===== src/rtl/alu_sequencer.sv =====
// alu_sequencer: command-level controller for the 8-bit ALU.
// Each command is issued to the ALU as one or two write/read passes.
// 16-bit add/sub chains the low-pass carry/borrow into the high pass through alu_fi[0].
// Handshakes: a transfer happens on a rising edge where valid and ready are both high.
// cmd_ready is high only in IDLE. rsp_valid stays high, with rsp_* stable, until rsp_ready is seen.
module alu_sequencer #(
    parameter int ALU_OP_W = 7,
    parameter int DATA_W   = 8
) (
    input  logic                  clk,
    input  logic                  rst,
    input  logic                  cmd_valid,
    output logic                  cmd_ready,
    input  logic [2:0]            cmd_op,
    input  logic [2*DATA_W-1:0]   cmd_a,
    input  logic [2*DATA_W-1:0]   cmd_b,
    input  logic                  cmd_cin,
    output logic                  rsp_valid,
    input  logic                  rsp_ready,
    output logic [2*DATA_W-1:0]   rsp_data,
    output logic                  rsp_carry,
    output logic                  rsp_err,
    output logic                  busy,
    output logic [2:0]            dbg_state,
    output logic [DATA_W-1:0]     alu_a,
    output logic [DATA_W-1:0]     alu_b,
    output logic [DATA_W-1:0]     alu_fi,
    output logic [ALU_OP_W-1:0]   alu_op,
    output logic                  alu_wo,
    output logic                  alu_oe,
    input  logic [DATA_W-1:0]     alu_o,
    input  logic [DATA_W-1:0]     alu_fo
);

    typedef enum logic [2:0] {
        S_IDLE     = 3'd0,
        S_ISSUE_LO = 3'd1,
        S_READ_LO  = 3'd2,
        S_ISSUE_HI = 3'd3,
        S_READ_HI  = 3'd4,
        S_DONE     = 3'd5
    } state_t;

    localparam logic [2:0] OP_ADD8  = 3'd0;
    localparam logic [2:0] OP_SUB8  = 3'd1;
    localparam logic [2:0] OP_AND8  = 3'd2;
    localparam logic [2:0] OP_OR8   = 3'd3;
    localparam logic [2:0] OP_NOT8  = 3'd4;
    localparam logic [2:0] OP_ADD16 = 3'd5;
    localparam logic [2:0] OP_SUB16 = 3'd6;
    localparam logic [2:0] OP_ILL   = 3'd7;

    state_t              state;
    logic [2:0]          op_q;
    logic [DATA_W-1:0]   a_hi;
    logic [DATA_W-1:0]   b_hi;
    logic [DATA_W-1:0]   res_lo;

    assign dbg_state = state;

    // Map a command op onto the ALU's one-hot op bus (same bus for both passes).
    function automatic logic [ALU_OP_W-1:0] op_onehot(input logic [2:0] op);
        logic [ALU_OP_W-1:0] oh;
        oh = '0;
        case (op)
            OP_ADD8, OP_ADD16: oh[0] = 1'b1;
            OP_SUB8, OP_SUB16: oh[1] = 1'b1;
            OP_AND8:           oh[2] = 1'b1;
            OP_OR8:            oh[3] = 1'b1;
            OP_NOT8:           oh[4] = 1'b1;
            default:           oh = '0;
        endcase
        return oh;
    endfunction

    function automatic logic is_arith(input logic [2:0] op);
        return (op == OP_ADD8) || (op == OP_SUB8) || (op == OP_ADD16) || (op == OP_SUB16);
    endfunction

    function automatic logic is_wide(input logic [2:0] op);
        return (op == OP_ADD16) || (op == OP_SUB16);
    endfunction

    // Sequencer FSM: every output is registered and set on the edge entering its state.
    always_ff @(posedge clk) begin
        if (rst) begin
            state     <= S_IDLE;
            op_q      <= '0;
            a_hi      <= '0;
            b_hi      <= '0;
            res_lo    <= '0;
            cmd_ready <= 1'b1;
            busy      <= 1'b0;
            rsp_valid <= 1'b0;
            rsp_data  <= '0;
            rsp_carry <= 1'b0;
            rsp_err   <= 1'b0;
            alu_a     <= '0;
            alu_b     <= '0;
            alu_fi    <= '0;
            alu_op    <= '0;
            alu_wo    <= 1'b0;
            alu_oe    <= 1'b0;
        end else begin
            case (state)
                S_IDLE: begin
                    if (cmd_valid) begin
                        op_q      <= cmd_op;
                        a_hi      <= cmd_a[2*DATA_W-1:DATA_W];
                        b_hi      <= cmd_b[2*DATA_W-1:DATA_W];
                        cmd_ready <= 1'b0;
                        busy      <= 1'b1;
                        if (cmd_op == OP_ILL) begin
                            // Illegal op never touches the ALU.
                            state     <= S_DONE;
                            rsp_valid <= 1'b1;
                            rsp_err   <= 1'b1;
                            rsp_data  <= '0;
                            rsp_carry <= 1'b0;
                        end else begin
                            state  <= S_ISSUE_LO;
                            alu_a  <= cmd_a[DATA_W-1:0];
                            alu_b  <= cmd_b[DATA_W-1:0];
                            alu_op <= op_onehot(cmd_op);
                            alu_fi <= is_arith(cmd_op) ? DATA_W'(cmd_cin) : '0;
                            alu_wo <= 1'b1;
                        end
                    end
                end
                S_ISSUE_LO: begin
                    alu_wo <= 1'b0;
                    alu_oe <= 1'b1;
                    state  <= S_READ_LO;
                end
                S_READ_LO: begin
                    res_lo <= alu_o;
                    alu_oe <= 1'b0;
                    if (is_wide(op_q)) begin
                        // High pass: the low-pass carry/borrow enters through fi[0].
                        state  <= S_ISSUE_HI;
                        alu_a  <= a_hi;
                        alu_b  <= b_hi;
                        alu_fi <= DATA_W'(alu_fo[0]);
                        alu_wo <= 1'b1;
                    end else begin
                        state     <= S_DONE;
                        alu_a     <= '0;
                        alu_b     <= '0;
                        alu_fi    <= '0;
                        alu_op    <= '0;
                        rsp_valid <= 1'b1;
                        rsp_data  <= (2*DATA_W)'(alu_o);
                        rsp_carry <= is_arith(op_q) & alu_fo[0];
                        rsp_err   <= 1'b0;
                    end
                end
                S_ISSUE_HI: begin
                    alu_wo <= 1'b0;
                    alu_oe <= 1'b1;
                    state  <= S_READ_HI;
                end
                S_READ_HI: begin
                    state     <= S_DONE;
                    alu_oe    <= 1'b0;
                    alu_a     <= '0;
                    alu_b     <= '0;
                    alu_fi    <= '0;
                    alu_op    <= '0;
                    rsp_valid <= 1'b1;
                    rsp_data  <= {alu_o, res_lo};
                    rsp_carry <= alu_fo[0];
                    rsp_err   <= 1'b0;
                end
                S_DONE: begin
                    // Return to IDLE; a new command can only be taken on the following edge.
                    if (rsp_ready) begin
                        state     <= S_IDLE;
                        rsp_valid <= 1'b0;
                        rsp_data  <= '0;
                        rsp_carry <= 1'b0;
                        rsp_err   <= 1'b0;
                        busy      <= 1'b0;
                        cmd_ready <= 1'b1;
                    end
                end
                default: begin
                    state     <= S_IDLE;
                    cmd_ready <= 1'b1;
                    busy      <= 1'b0;
                    rsp_valid <= 1'b0;
                    alu_wo    <= 1'b0;
                    alu_oe    <= 1'b0;
                end
            endcase
        end
    end

endmodule


===== config.mk =====
export PLATFORM = asap7
export DESIGN_NAME = alu_sequencer
export DESIGN_NICKNAME = d
export VERILOG_FILES = /design/src/rtl/alu_sequencer.sv
export SDC_FILE = /design/constraint.sdc
export NUM_CORES = 1
export LEC_CHECK = 0
export ABC_AREA = 1
export CAP_MARGIN = 20
export CORE_UTILIZATION = 33
export CORNER = TC
export CTS_CLUSTER_DIAMETER = 40
export DETAILED_ROUTE_END_ITERATION = 8
export DONT_BUFFER_PORTS = 1
export GPL_TIMING_DRIVEN = 0
export HOLD_SLACK_MARGIN = 6.0
export PLACE_DENSITY = 0.55
export REMOVE_ABC_BUFFERS = 1
export SLEW_MARGIN = 15
export SYNTH_ARGS = -nofsm -noshare
export SYNTH_HDL_FRONTEND = slang
export SYNTH_SLANG_ARGS = --single-unit

===== constraint.sdc =====
# times in ps, capacitances in fF
create_clock -name clk -period 360 [get_ports clk]
set_input_delay 72 -clock clk [delete_from_list [all_inputs] [get_ports clk]]
set_output_delay 72 -clock clk [all_outputs]
set_load 0.5 [all_outputs]

===== asap7_excerpts/config.mk =====
# Excerpt of asap7/config.mk
# A value set with ?= is a default, which the design's own settings replace.
export DONT_USE_CELLS          = *x1p*_ASAP7* *xp*_ASAP7*
export DONT_USE_CELLS          += SDF* ICG*
export IO_PLACER_H             ?= M4
export IO_PLACER_V             ?= M5
export PLACE_DENSITY ?= 0.60
export MIN_ROUTING_LAYER       ?= M2
export MIN_CLK_ROUTING_LAYER   ?= M4
export MAX_ROUTING_LAYER       ?= M7

===== asap7_excerpts/tech.lef =====
# Excerpt of asap7/lef/asap7_tech_1x_201209.lef
LAYER M2
  TYPE ROUTING ;
  DIRECTION HORIZONTAL ;
  WIDTH 0.018 ;
  PITCH 0.045 0.036 ;
END M2
LAYER M3
  TYPE ROUTING ;
  DIRECTION VERTICAL ;
  PITCH 0.036 ;
  WIDTH 0.018 ;
END M3
LAYER M4
  TYPE ROUTING ;
  DIRECTION HORIZONTAL ;
  PITCH 0.048 ;
  WIDTH 0.024 ;
END M4
LAYER M5
  TYPE ROUTING ;
  DIRECTION VERTICAL ;
  PITCH 0.048 ;
  WIDTH 0.024 ;
END M5
LAYER M6
  TYPE ROUTING ;
  DIRECTION HORIZONTAL ;
  PITCH 0.064 ;
  WIDTH 0.032 ;
END M6
LAYER M7
  TYPE ROUTING ;
  DIRECTION VERTICAL ;
  PITCH 0.064 ;
  WIDTH 0.032 ;
  TYPE ROUTING ;
  DIRECTION VERTICAL ;
END M7
# Excerpt of asap7/lef/asap7sc7p5t_28_R_1x_220121a.lef
SITE asap7sc7p5t
  CLASS CORE ;
  SIZE 0.054 BY 0.270 ;
END asap7sc7p5t

===== asap7_excerpts/setRC.tcl =====
# Excerpt of asap7/setRC.tcl
# kohm/um and fF/um, for estimates until the routed wires are extracted.
set_layer_rc -layer M2 -resistance 4.62311E-02 -capacitance 1.84542E-01
set_layer_rc -layer M3 -resistance 3.63251E-02 -capacitance 1.53955E-01
set_layer_rc -layer M4 -resistance 2.03083E-02 -capacitance 1.89434E-01
set_layer_rc -layer M5 -resistance 1.93005E-02 -capacitance 1.71593E-01
set_layer_rc -layer M6 -resistance 1.18619E-02 -capacitance 1.76146E-01
set_layer_rc -layer M7 -resistance 1.25311E-02 -capacitance 1.47030E-01
set_wire_rc -signal -resistance 3.23151E-02 -capacitance 1.73323E-01
set_wire_rc -clock -resistance 5.13971E-02 -capacitance 1.44549E-01

===== asap7_excerpts/cells.lib =====
/* An excerpt, not the whole library; the values are those that the flow read. Cells: for some kinds
   of gate, the type with the most instances after synthesis (run 1). Some cells of the worst setup
   path after synthesis (run 1) are included. Some of that path's arcs have their delay table, with
   only the index points near the path's slews and loads. Of an arc's conditions, only those that
   set its delay on the path are kept. Units and nominal conditions, the same in each file, are
   given once. Everything else is left out. */
/* asap7/lib/NLDM/asap7sc7p5t_AO_RVT_TT_nldm_211120.lib.gz */
library (asap7sc7p5t_AO_RVT_TT_nldm_211120) {
  delay_model : table_lookup;
  capacitive_load_unit (1,ff);
  leakage_power_unit : "1pW";
  time_unit : "1ps";
  voltage_unit : "1V";
  nom_temperature : 25;
  nom_voltage : 0.7;
  operating_conditions (PVT_0P7V_25C) {
    process : 1;
    temperature : 25;
    voltage : 0.7;
  }
  lu_table_template (delay_template_7x7_x1) {
    variable_1 : input_net_transition;
    variable_2 : total_output_net_capacitance;
  }
  cell (AOI21x1_ASAP7_75t_R) {
    area : 0.11664;
    leakage_power () {
      value : 126.959;
    }
    pin (Y) {
      direction : output;
      function : "(!A1 * !B) + (!A2 * !B)";
      timing () {
        related_pin : "B";
        timing_sense : negative_unate;
        timing_type : combinational;
        when : "(A1 * !A2)";
        cell_rise (delay_template_7x7_x1) {
          index_1 ("5, 10, 20");
          index_2 ("0.36, 0.72");
          values ( \
            "8.80199, 10.2761", \
            "10.3047, 11.7541", \
            "13.0771, 14.8806" \
          );
        }
      }
    }
    pin (A1) {
      direction : input;
      capacitance : 1.11252;
    }
    pin (A2) {
      direction : input;
      capacitance : 0.963289;
    }
    pin (B) {
      direction : input;
      capacitance : 1.13437;
    }
  }
}
/* asap7/lib/NLDM/asap7sc7p5t_INVBUF_RVT_TT_nldm_220122.lib.gz */
library (asap7sc7p5t_INVBUF_RVT_TT_nldm_211120) {
  lu_table_template (delay_template_7x7_x1) {
    variable_1 : input_net_transition;
    variable_2 : total_output_net_capacitance;
  }
  cell (BUFx2_ASAP7_75t_R) {
    area : 0.0729;
    pin (Y) {
      direction : output;
      function : "A";
      timing () {
        related_pin : "A";
        timing_sense : positive_unate;
        timing_type : combinational;
        cell_fall (delay_template_7x7_x1) {
          index_1 ("5, 10");
          index_2 ("2.88, 5.76, 11.52, 23.04");
          values ( \
            "21.5177, 26.7805, 36.4587, 55.2937", \
            "23.2247, 28.4881, 38.1668, 57.0363" \
          );
        }
      }
    }
    pin (A) {
      direction : input;
      capacitance : 0.534279;
    }
  }
  cell (INVx1_ASAP7_75t_R) {
    area : 0.04374;
    leakage_power () {
      value : 51.1588;
    }
    pin (Y) {
      direction : output;
      function : "!A";
    }
    pin (A) {
      direction : input;
      capacitance : 0.619928;
    }
  }
}
/* asap7/lib/NLDM/asap7sc7p5t_OA_RVT_TT_nldm_211120.lib.gz */
library (asap7sc7p5t_OA_RVT_TT_nldm_211120) {
  lu_table_template (delay_template_7x7_x1) {
    variable_1 : input_net_transition;
    variable_2 : total_output_net_capacitance;
  }
  cell (OAI21x1_ASAP7_75t_R) {
    area : 0.11664;
    pin (Y) {
      direction : output;
      function : "(!A1 * !A2) + (!B)";
      timing () {
        related_pin : "A2";
        timing_sense : negative_unate;
        timing_type : combinational;
        cell_fall (delay_template_7x7_x1) {
          index_1 ("20, 40, 80");
          index_2 ("0.72, 1.44, 2.88");
          values ( \
            "11.1191, 13.4981, 17.8524", \
            "14.0621, 16.9359, 21.9755", \
            "17.9028, 21.7487, 28.0838" \
          );
        }
      }
    }
    pin (A1) {
      direction : input;
      capacitance : 1.1124;
    }
    pin (A2) {
      direction : input;
      capacitance : 0.952497;
    }
    pin (B) {
      direction : input;
      capacitance : 1.25069;
    }
  }
}
/* asap7/lib/NLDM/asap7sc7p5t_SEQ_RVT_TT_nldm_220123.lib */
library (asap7sc7p5t_SEQ_RVT_TT_nldm_220123) {
  cell (DFFHQNx1_ASAP7_75t_R) {
    area : 0.2916;
    leakage_power () {
      value : 229.737;
    }
    pin (QN) {
      direction : output;
      function : "IQN";
    }
    pin (CLK) {
      direction : input;
      capacitance : 0.474736;
    }
    pin (D) {
      direction : input;
      capacitance : 0.558822;
    }
    ff (IQN,IQNN) {
      clocked_on : "CLK";
      next_state : "!D";
    }
  }
}
/* asap7/lib/NLDM/asap7sc7p5t_SIMPLE_RVT_TT_nldm_211120.lib.gz */
library (asap7sc7p5t_SIMPLE_RVT_TT_nldm_211120) {
  lu_table_template (delay_template_7x7_x1) {
    variable_1 : input_net_transition;
    variable_2 : total_output_net_capacitance;
  }
  cell (NAND2x1_ASAP7_75t_R) {
    area : 0.08748;
    leakage_power () {
      value : 91.2355;
    }
    pin (Y) {
      direction : output;
      function : "(!A) + (!B)";
    }
    pin (A) {
      direction : input;
      capacitance : 0.990183;
    }
    pin (B) {
      direction : input;
      capacitance : 0.990331;
    }
  }
  cell (NAND3x1_ASAP7_75t_R) {
    area : 0.16038;
    pin (Y) {
      direction : output;
      function : "(!A) + (!B) + (!C)";
      timing () {
        related_pin : "C";
        timing_sense : negative_unate;
        timing_type : combinational;
        cell_rise (delay_template_7x7_x1) {
          index_1 ("10, 20, 40");
          index_2 ("0.72, 1.44, 2.88");
          values ( \
            "15.9856, 19.0814, 24.9986", \
            "19.6811, 22.6392, 28.6298", \
            "26.6235, 30.1082, 36.1532" \
          );
        }
      }
    }
    pin (A) {
      direction : input;
      capacitance : 1.29358;
    }
    pin (B) {
      direction : input;
      capacitance : 1.26033;
    }
    pin (C) {
      direction : input;
      capacitance : 1.208;
    }
  }
}

## The excerpt's cells in the synthesized netlist (run 1)

Cells by type:

| library cell | count | area of all instances (sq um) |
|---|---|---|
| DFFHQNx1 | 75 | 21.870 |
| INVx1 | 65 | 2.843 |
| AOI21x1 | 53 | 6.182 |
| NAND2x1 | 53 | 4.636 |
| OAI21x1 | 43 | 5.016 |
| BUFx2 | 26 | 1.895 |
| NAND3x1 | 15 | 2.406 |
| other types (27) | 136 | 15.557 |
| all cells | 466 | 60.405 |

## Slew, load and delay along the worst setup path after synthesis (run 1)

No wires, ideal clock.

- Kind: input to register
- Input arrival: 72.0 ps

Arc by arc:

| library cell | timing arc | edges | slew at the input (ps) | fanout | load (fF) | arc delay (ps) | arrival at the output (ps) |
|---|---|---|---|---|---|---|---|
| BUFx2 | A to Y | fall to fall | 0.0 | 8 | 5.94 | 25.4 | 97.4 |
| NAND3x1 | C to Y | fall to rise | 24.2 | 2 | 1.95 | 26.4 | 123.7 |
| AOI21x1 | A2 to Y | rise to fall | 31.8 | 2 | 2.02 | 17.3 | 141.0 |
| NOR2x1 | B to Y | fall to rise | 21.2 | 2 | 1.62 | 16.8 | 157.9 |
| BUFx3 | A to Y | rise to rise | 21.2 | 10 | 9.31 | 32.1 | 190.0 |
| BUFx3 | A to Y | rise to rise | 31.3 | 10 | 10.55 | 36.5 | 226.5 |
| OAI21x1 | A2 to Y | rise to fall | 35.0 | 1 | 1.13 | 14.9 | 241.4 |
| AOI21x1 | B to Y | fall to rise | 19.2 | 1 | 0.56 | 13.8 | 255.2 |

- Arrival time: 255.2 ps
- Data required time: 338.9 ps
- Path slack: 83.7 ps

==> results of run 1 <==
-- cell families after synthesis --
family	after synthesis	share of synthesized area, %
AO/OA/AOI/OAI	157	29.6
AND/OR/NAND/NOR	124	22.5
buffers and inverters	109	11.6
flip-flops	75	36.2
other	1	0.0724
-- state kept, by name (all words and copies together) (netlist names) --
name       count
alu_wo         1
op_q           3
b_hi           8
rsp_valid      1
a_hi           8
alu_b          8
busy           1
dbg_state      3
cmd_ready      1
alu_a          8
res_lo         8
rsp_data      16
alu_op         5
rsp_carry      1
rsp_err        1
alu_oe         1
alu_fi         1
-- worst paths after layout --
path,end,cells past startpoint
max reg2reg,rsp_data[2],5
min,alu_fi[0],2
max,rsp_data[2],5
min reg2reg,alu_wo,1
-- power by group through the flow --
stage | clock network (W) | logic (W) | registers [W]
final | 0.000188 | 0.000270 | 0.000328
after global routing | 0.000199 | 0.000288 | 0.000331
after global placement | 0 | 0.000259 | 0.000339
after CTS | 0.000192 | 0.000275 | 0.000328
after floorplan | 0 | 0.000230 | 0.000338
after detailed placement | 0 | 0.000267 | 0.000339
-- through the flow --
stage	util [%]	hold slack, ps	instance area (um2)	worst slack [ps]
floorplan	-	51.4	57.2	-113
global placement	33.6	53.6	60.1	-170
detailed placement	34.3	53.4	61.2	-87.0
CTS	35.7	8.13	63.8	10.6
global route	35.8	6.28	63.9	3.95
finish	35.8	10.3	63.9	17.5
-- cell usage in the layout (no fill, tap or decap), types with 3 or more instances in the layout --
cell type,synthesis,final
BUFx6f,1,4
AND2x2,9,9
NAND2x1,53,53
OA211x2,16,16
NAND3x1,15,15
AO21x1,16,16
BUFx4,1,9
OAI21x1,43,44
NOR2x1,22,22
DFFHQNx1,75,74
OAI22x1,6,6
OA21x2,20,20
TIELOx1,1,9
INVx2,2,4
INVx1,65,63
AOI21x1,53,53
NAND2x2,13,14
BUFx10,0,3
OR3x1,4,4
NOR3x1,3,3
-- metal layers --
| layer | wire, um | GRT usage, % | part of all wire, % |
|---|---|---|---|
| M4 | 178 | 4.87 | 14 |
| M6 | 0 | 0 | 0 |
| M7 | 0 | 0 | 0 |
| M3 | 550 | 11.2 | 44 |
| M5 | 59 | 2.33 | 4.7 |
| M2 | 459 | 13.0 | 37 |
-- area by class of cell --
| type | count | area share [%] |
|---|---|---|
| repair buffers | 10 | 2.49 |
| clock inverters | 2 | 0.274 |
| well taps | 98 | 4.47 |
| flip-flops and latches | 75 | 34.2 |
| multi-input cells | 283 | 49.6 |
| tie cells | 9 | 0.616 |
| clock buffers | 12 | 2.76 |
| inverters | 72 | 5.50 |
-- what timing repair did --
item / in CTS / in global routing
resized for setup: 0 / 3
endpoints found under the hold margin: 26 / 0
setup buffers: 3 / 0
pin swaps: 2 / 1
hold buffers: 1 / 0
endpoints found under the setup margin: 42 / 13
gates cloned: 2 / 0
==> flow_summary.toml, run 1 <==
[run_status]
status = "completed"

[synth]
ys_async_sr_fraction_pct = 0
synth_top_cell_area_share_pct = 36.2
synth_flop_cell = "DFFHQNx1"
yosys-top-cells-count = "DFFHQNx1, INVx1, AOI21x1, NAND2x1, OAI21x1"
synth_warnings = 1
ys_top_cells_by_area = "DFFHQNx1, AOI21x1, OAI21x1, NAND2x1, INVx1"
synth_most_common_cell = "DFFHQNx1"
synthesis.area_um2 = 60.4
syn_area_per_cell_um2 = 0.130
ys_ff_latch = 75
synth_cells = 466
synth_seq_area_share_pct = 36.2
yosys.cell_types.count = 34
yosys.area.top_type = "DFFHQNx1"

[worst_setup_path]
r2r_slack_ps = 18
crit_top_cell = "AOI21x1"
crit_buf_inv = 0
cp_top_family = "simple AND/OR/NAND/NOR gates"
cp_max_fo = 18
crit_slowest_cell = "DFFHQNx1"
required_ps = 408
cp_cell_sequence = "NAND2x2 > NOR2x2 > AOI21x1 > NAND3x1 > AOI21x1"
critPathKind = "flop to flop"
r2r-start = "dbg_state[2]"
critPathMaxStageDelay_ps = 97
critPathLaunchType = "flop"
cp-startpoint = "dbg_state[2]"
crit_arrival_ps = 391
worstSetupEndpointType = "flop"

[power_and_ir_drop]
p_switching_w = 0.000289
p_int_w = 0.000497
leakage_nw = 50.0
p_clk_share_pct = 23.9
power_frac_seq_pct = 41.8
switching_share_pct = 36.7
irDropWorstVdd_mv = 2.89
power_w = 0.000786
powerDensity_nw_per_um2 = 12300
comb_power_share_pct = 34.4

[timing]
fmax_ghz = 2.92
relSlewSlack_pct = 44.0
fin_setup_tns_ps = 0
layout_min_cycle_time_ps = 342
rsz0062_at_grt = "no"
maxSlewViolCount = 0
setup_viol = 0
skew_ps = 3.92
worstMarginPinSlew_ps = 179
finalCritPeriodShare_pct = 95.1
hold_violations = 0

[drt]
drc_errors = 0
wl_per_cell_um = 2.22
avgViaCountPerCell = 6.75
final_antenna_net_count = 0
firstDrtPassIters = 4
drt_first_iter_violations = 64
wirelength_mm = 1.25
vias = 3786

[die]
die-height_um = 15.5
fp.coreArea_um2 = 179
dieArea_um2 = 241
die_w_um = 15.5
io_pins = 113
start_util_pct = 33.8
rows = 49

[placement]
place_congestion = 0.536
place_inst = 541
port_buffers = 0
dp_hpwl_um = 866

[global_routing]
grt_usage_pct = 6.34
grt_pass1_vias = 3494
grt_overflow = 0
grt_max_degree = 27
grt_pass1_wl_mm = 1.89

[clock_tree]
h-tree-depth = 3
clock_tree.root_cell = "BUFx4"
cts_buffers = 9
cts_num_sinks = 75
cts.clk_slew.worst_paths_ps = 24
cts_tree = "done"
clk_latency_ps = 64
cts_buffer_depth = 2

[cells_and_area]
multiInputGateArea_um2 = 31.7
fillerInstances = 841
fin_nets = 516
syn_to_final_growth_pct = 5.79
n_antenna_cell = 0
stdcell_count = 561
drive_above_1_share_pct = 21.0
register_area_um2 = 21.9

[worst_hold_path]
hp-start = "alu_fo[0]"
hp-class = "input pin to flop"

[flow_run]
max_cap_viol_count = 0
(Power assumes the default switching activity.)
==> run 2, diff against run 1 <==
--- a/config.mk
+++ b/config.mk
@@ -9,6 +9,7 @@
 export CAP_MARGIN = 20
 export CORE_UTILIZATION = 33
 export CORNER = TC
+export CTS_BUF_LIST = BUFx4_ASAP7_75t_R BUFx8_ASAP7_75t_R
 export CTS_CLUSTER_DIAMETER = 40
 export DETAILED_ROUTE_END_ITERATION = 8
 export DONT_BUFFER_PORTS = 1
@@ -16,6 +17,7 @@
 export HOLD_SLACK_MARGIN = 6.0
 export PLACE_DENSITY = 0.55
 export REMOVE_ABC_BUFFERS = 1
+export SETUP_SLACK_MARGIN = 40.0
 export SLEW_MARGIN = 15
 export SYNTH_ARGS = -nofsm -noshare
 export SYNTH_HDL_FRONTEND = slang
==> run 2 against run 1 <==
Clock power is 26% lower. Cell area rose by 1.2%. Non-clock buffer count increased by 14. Critical path depth increased by 5. Power decreased by 4.2%. Maximum frequency rose by 12%. Worst hold slack lost 0.28 ps. Core utilization grew 0.43 points. Clock skew shrank 0.12 ps. Critical endpoint is now alu_a[1]. Largest cell class unchanged.
==> flow_summary.toml, run 2 (synthesis gave the netlist of run 1 again) <==
[power_and_ir_drop]
power_frac_seq_pct = 43.2
irDropWorstVdd_mv = 2.68
switching_share_pct = 38.9
comb_power_share_pct = 38.2
powerDensity_nw_per_um2 = 11600
p_clk_share_pct = 18.6
p_int_w = 0.000461
p_switching_w = 0.000293
leakage_nw = 51.5

[global_routing]
grt_pass1_wl_mm = 1.93
grt_max_degree = 27
grt_pass1_vias = 3555
grt_usage_pct = 6.46
grt_overflow = 0

[die]
io_pins = 113
dieArea_um2 = 241
start_util_pct = 33.8
die-height_um = 15.5
fp.coreArea_um2 = 179
rows = 49
die_w_um = 15.5

[drt]
final_antenna_net_count = 0
avgViaCountPerCell = 6.72
wl_per_cell_um = 2.21
firstDrtPassIters = 4
vias = 3863
drt_first_iter_violations = 72
wirelength_mm = 1.27
drc_errors = 0

[timing]
fmax_ghz = 3.28
hold_violations = 0
finalWorstSetupSlack_ps = 54.8
worstMarginPinSlew_ps = 177
layout_min_cycle_time_ps = 305
finalCritPeriodShare_pct = 84.8
rsz0062_at_grt = "no"
skew_ps = 3.79
setup_viol = 0
relSlewSlack_pct = 44.8
maxSlewViolCount = 0

[cells_and_area]
fin_nets = 530
post-route-cell-area_um2 = 64.7
syn_to_final_growth_pct = 7.07
final_cell_mix = "DFFHQNx1, INVx1, NAND2x1, AOI21x1, OAI21x1"
n_antenna_cell = 0
largest_reg_flops = 16
drive_above_1_share_pct = 23.5
largest-register = "rsp_data"
final_common_cell = "DFFHQNx1"

[worst_setup_path]
crit_buf_inv = 6
cp_max_fo = 11
cp_top_family = "buffers and inverters"
crit_arrival_ps = 357
crit_top_cell = "BUFx6f"
critPathKind = "flop to flop"
worstSetupEndpointType = "flop"
critPathMaxStageDelay_ps = 72
critPathLaunchType = "flop"
cp_cell_sequence = "BUFx6f > INVx8 > AO21x1 > NOR2x1 > BUFx6f > BUFx6f > BUFx6f > BUFx6f > OAI21x1 > AOI21x1"
required_ps = 412
crit_slowest_cell = "DFFHQNx2"

[clock_tree]
cts_buffers = 9
cts_buffer_depth = 2
cts.clk_slew.worst_paths_ps = 24
clk_latency_ps = 64
cts_tree = "done"
cts_num_sinks = 75
clock_tree.root_cell = "BUFx4"
h-tree-depth = 3

[worst_hold_path]
hp-class = "input pin to flop"

[run_status]
status = "completed"

[flow_run]
max_cap_viol_count = 0

[placement]
port_buffers = 0
dp_hpwl_um = 866
pre_cts_ws_ps = -87.0
placed_area_um2 = 61.2
place_congestion = 0.536
==> run 2: worst reg2reg max path, stage by stage, from the launching register on <==
cell and delay (ps):
DFFHQNx2 72, BUFx6f 28, INVx8 9, AO21x1 27, NOR2x1 16, BUFx6f 26
BUFx6f 28, BUFx6f 28, BUFx6f 30, OAI21x1 16, AOI21x1 14
==> run 2: final timing paths <==
check	start	to	slack, ps	cells after the start
worst max-delay path	dbg_state[2]	alu_a[1]	55	10
worst min-delay path	alu_fo[0]	alu_fi[0]	10	2
worst max register to register	dbg_state[2]	alu_a[1]	55	10
worst min register to register	alu_wo	alu_wo	52	1
==> run 2: timing repair <==
item                       CTS  global route
gates resized for setup      4             0
hold endpoints to repair    26             0
setup endpoints to repair   64             6
hold buffers                 1             0
pin swaps                    3             2
setup buffers               12             5
gates cloned                 2             0
==> run 2: cell type report <==
cell class / count / area (um2)
Fill cell: 840 / 114
Timing Repair Buffer: 24 / 2.99
Clock inverter: 5 / 0.379
Clock buffer: 9 / 0.919
Inverter: 72 / 3.50
Sequential cell: 75 / 21.9
Tie cell: 9 / 0.394
Tap cell: 98 / 2.86
Multi-Input combinational cell: 283 / 31.7
==> run 2: power by group through the flow <==
stage / Combinational, W / Clock [W] / Sequential, W
2_1_floorplan: 0.000230 / 0 / 0.000338
3_3_place_gp: 0.000259 / 0 / 0.000339
3_5_place_dp: 0.000267 / 0 / 0.000339
4_1_cts: 0.000286 / 0.000144 / 0.000326
5_1_grt: 0.000305 / 0.000151 / 0.000328
6_report: 0.000288 / 0.000140 / 0.000325
==> run 2: per-stage QoR <==
| stage | power, W | setup TNS (ps) | instances | hold WS (ps) | util, % |
|---|---|---|---|---|---|
| final | 0.000753 | 0 | 575 | 10.0 | 36.2 |
| after global routing | 0.000784 | 0 | 575 | 6.14 | 36.2 |
| after CTS | 0.000757 | 0 | 570 | 8.09 | 36.0 |
| after detailed placement | 0.000606 | -1921 | 541 | 53.4 | 34.3 |
| after global placement | 0.000598 | -3857 | 535 | 53.6 | 33.6 |
| after floorplan | 0.000567 | -1327 | 437 | 51.4 | - |
==> run 2: layer usage <==
layer | GRT usage [%] | wire [um] | vias up
M7 | 0 | 0 | -
M6 | 0 | 0 | 0
M5 | 2.32 | 60 | 2
M4 | 4.98 | 192 | 56
M3 | 11.5 | 564 | 244
M2 | 13.1 | 454 | 2057
M1 | - | - | 1504
==> run 3, diff against run 2 <==
--- a/config.mk
+++ b/config.mk
@@ -15,7 +15,7 @@
 export DONT_BUFFER_PORTS = 1
 export GPL_TIMING_DRIVEN = 0
 export HOLD_SLACK_MARGIN = 6.0
-export PLACE_DENSITY = 0.55
+export PLACE_DENSITY = 0.57
 export REMOVE_ABC_BUFFERS = 1
 export SETUP_SLACK_MARGIN = 40.0
 export SLEW_MARGIN = 15
==> constraint.sdc (replaced) <==
# times in ps, capacitances in fF
create_clock -name clk -period 280 [get_ports clk]
set_input_delay 56 -clock clk [delete_from_list [all_inputs] [get_ports clk]]
set_output_delay 56 -clock clk [all_outputs]
set_load 0.5 [all_outputs]
==> run 3 against run 2 <==
The run now ends with negative hold slack unresolved. Power rose by 47%. Maximum frequency grew 14%. Combinational power grew 72%. Critical endpoint is now alu_a[0]. Largest cell class unchanged. Worst hold slack worse by 27 ps. Count of clock-buffer cells in the layout is 2 higher. Critical path depth down 2.
==> flow_summary.toml, run 3 (synthesis gave the netlist of run 1 again) <==
[timing]
timing.hold.ws_ps = -16.8
setup_viol = 0
skew_ps = 4.36
rsz0062_at_grt = "yes"
fmax_ghz = 3.73
relSlewSlack_pct = 60.0
maxSlewViolCount = 0
layout_min_cycle_time_ps = 268
hold_violations = 23
finalCritPeriodShare_pct = 95.9
worstMarginPinSlew_ps = 128

[die]
dieArea_um2 = 241
rows = 49
die_w_um = 15.5
start_util_pct = 33.8
die-height_um = 15.5
fp.coreArea_um2 = 179
io_pins = 113

[worst_setup_path]
critPathKind = "flop to flop"
required_ps = 332
crit_arrival_ps = 320
critPathLaunchType = "flop"
worstSetupEndpointType = "flop"
cp_max_fo = 7

[cells_and_area]
largest_reg_flops = 16
stdcell_count = 659
largest-register = "rsp_data"
post-route-cell-area_um2 = 75.0
finish.utilization_pct = 42.0
fin_nets = 612
drive_above_1_share_pct = 38.9
final_common_cell = "DFFHQNx1"
final_cell_mix = "DFFHQNx1, INVx1, AOI21x1"
syn_to_final_growth_pct = 24.1
n_antenna_cell = 0

[clock_tree]
cts.clk_slew.worst_paths_ps = 24
cts_buffer_depth = 2
cts_tree = "done"
cts_num_sinks = 75
cts_buffers = 9
h-tree-depth = 3
clock_tree.root_cell = "BUFx4"
clk_latency_ps = 65

[worst_hold_path]
hp-class = "input pin to flop"

[drt]
drt_first_iter_violations = 32
vias = 4120
wirelength_mm = 1.31
firstDrtPassIters = 4
final_antenna_net_count = 0
drc_errors = 0
wl_per_cell_um = 1.99
avgViaCountPerCell = 6.25

[placement]
placed_area_um2 = 61.0
dp_hpwl_um = 863
port_buffers = 0
place_inst = 540
place_congestion = 0.524

[global_routing]
grt_pass1_vias = 4021
grt_max_degree = 30
grt_overflow = 0
grt_pass1_wl_mm = 2.05
grt_usage_pct = 6.81

[power_and_ir_drop]
power_w = 0.00111
powerDensity_nw_per_um2 = 14800
leakage_nw = 68.5
irDropWorstVdd_mv = 3.68

[flow_run]
max_cap_viol_count = 0

[run_status]
status = "finished, violations left"
violations = "negative hold slack"
==> run 3: where the power goes <==
| part | switching (W) | internal [W] | leakage, nW |
|---|---|---|---|
| sequential | 0.0000231 | 0.000394 | 17.0 |
| combinational | 0.000269 | 0.000225 | 49.7 |
| clock | 0.000114 | 0.0000820 | 1.76 |
==> run 3: metal layers <==
layer	vias up	GRT usage [%]	routed length (um)
M6	0	0	0
M5	0	2.42	56
M3	205	13.5	632
M4	50	4.82	167
M7	-	0	0
M1	1669	-	-
M2	2196	12.7	456
==> run 3: what timing repair did <==
item,4_1_cts,5_1_grt
hold buffers,24,12
pin swaps,20,41
gates resized for setup,40,25
setup buffers,51,11
hold endpoints to repair,46,39
gates cloned,4,1
endpoints found under the setup margin,77,74
==> run 3: worst paths after layout <==
| check | cells after the start | from | slack [ps] | to |
|---|---|---|---|---|
| setup / recovery | 8 | dbg_state[1] | 12 | alu_a[0] |
| hold / removal | 1 | rst | -17 | rsp_data[13] |
| setup reg to reg | 8 | dbg_state[1] | 12 | alu_a[0] |
| hold reg to reg | 1 | alu_wo | 53 | alu_wo |
==> run 3: critical path, stage by stage (launching register included) <==
cell	delay, ps
DFFHQNx2	84
BUFx6f	31
NAND2x2	22
AOI21x1	32
INVx6	19
BUFx12f	23
NAND2x1	9
OA21x2	18
AOI21x1	11
==> run 3: per-stage QoR <==
| step | worst slack (ps) | setup TNS (ps) |
|---|---|---|
| CTS | 11.4 | 0 |
| detailed placement | -159 | -6168 |
| global route | 3.55 | 0 |
| floorplan | -193 | -5057 |
| global placement | -249 | -8509 |
| finish | 11.6 | 0 |
==> run 3: cell type report <==
type / instances / area [um2]
Tie cell: 9 / 0.394
Inverter: 72 / 3.75
Multi-Input combinational cell: 283 / 32.8
Timing Repair Buffer: 106 / 11.7
Clock inverter: 5 / 0.335
Sequential cell: 75 / 21.9
Fill cell: 849 / 104
Clock buffer: 11 / 1.20
Tap cell: 98 / 2.86
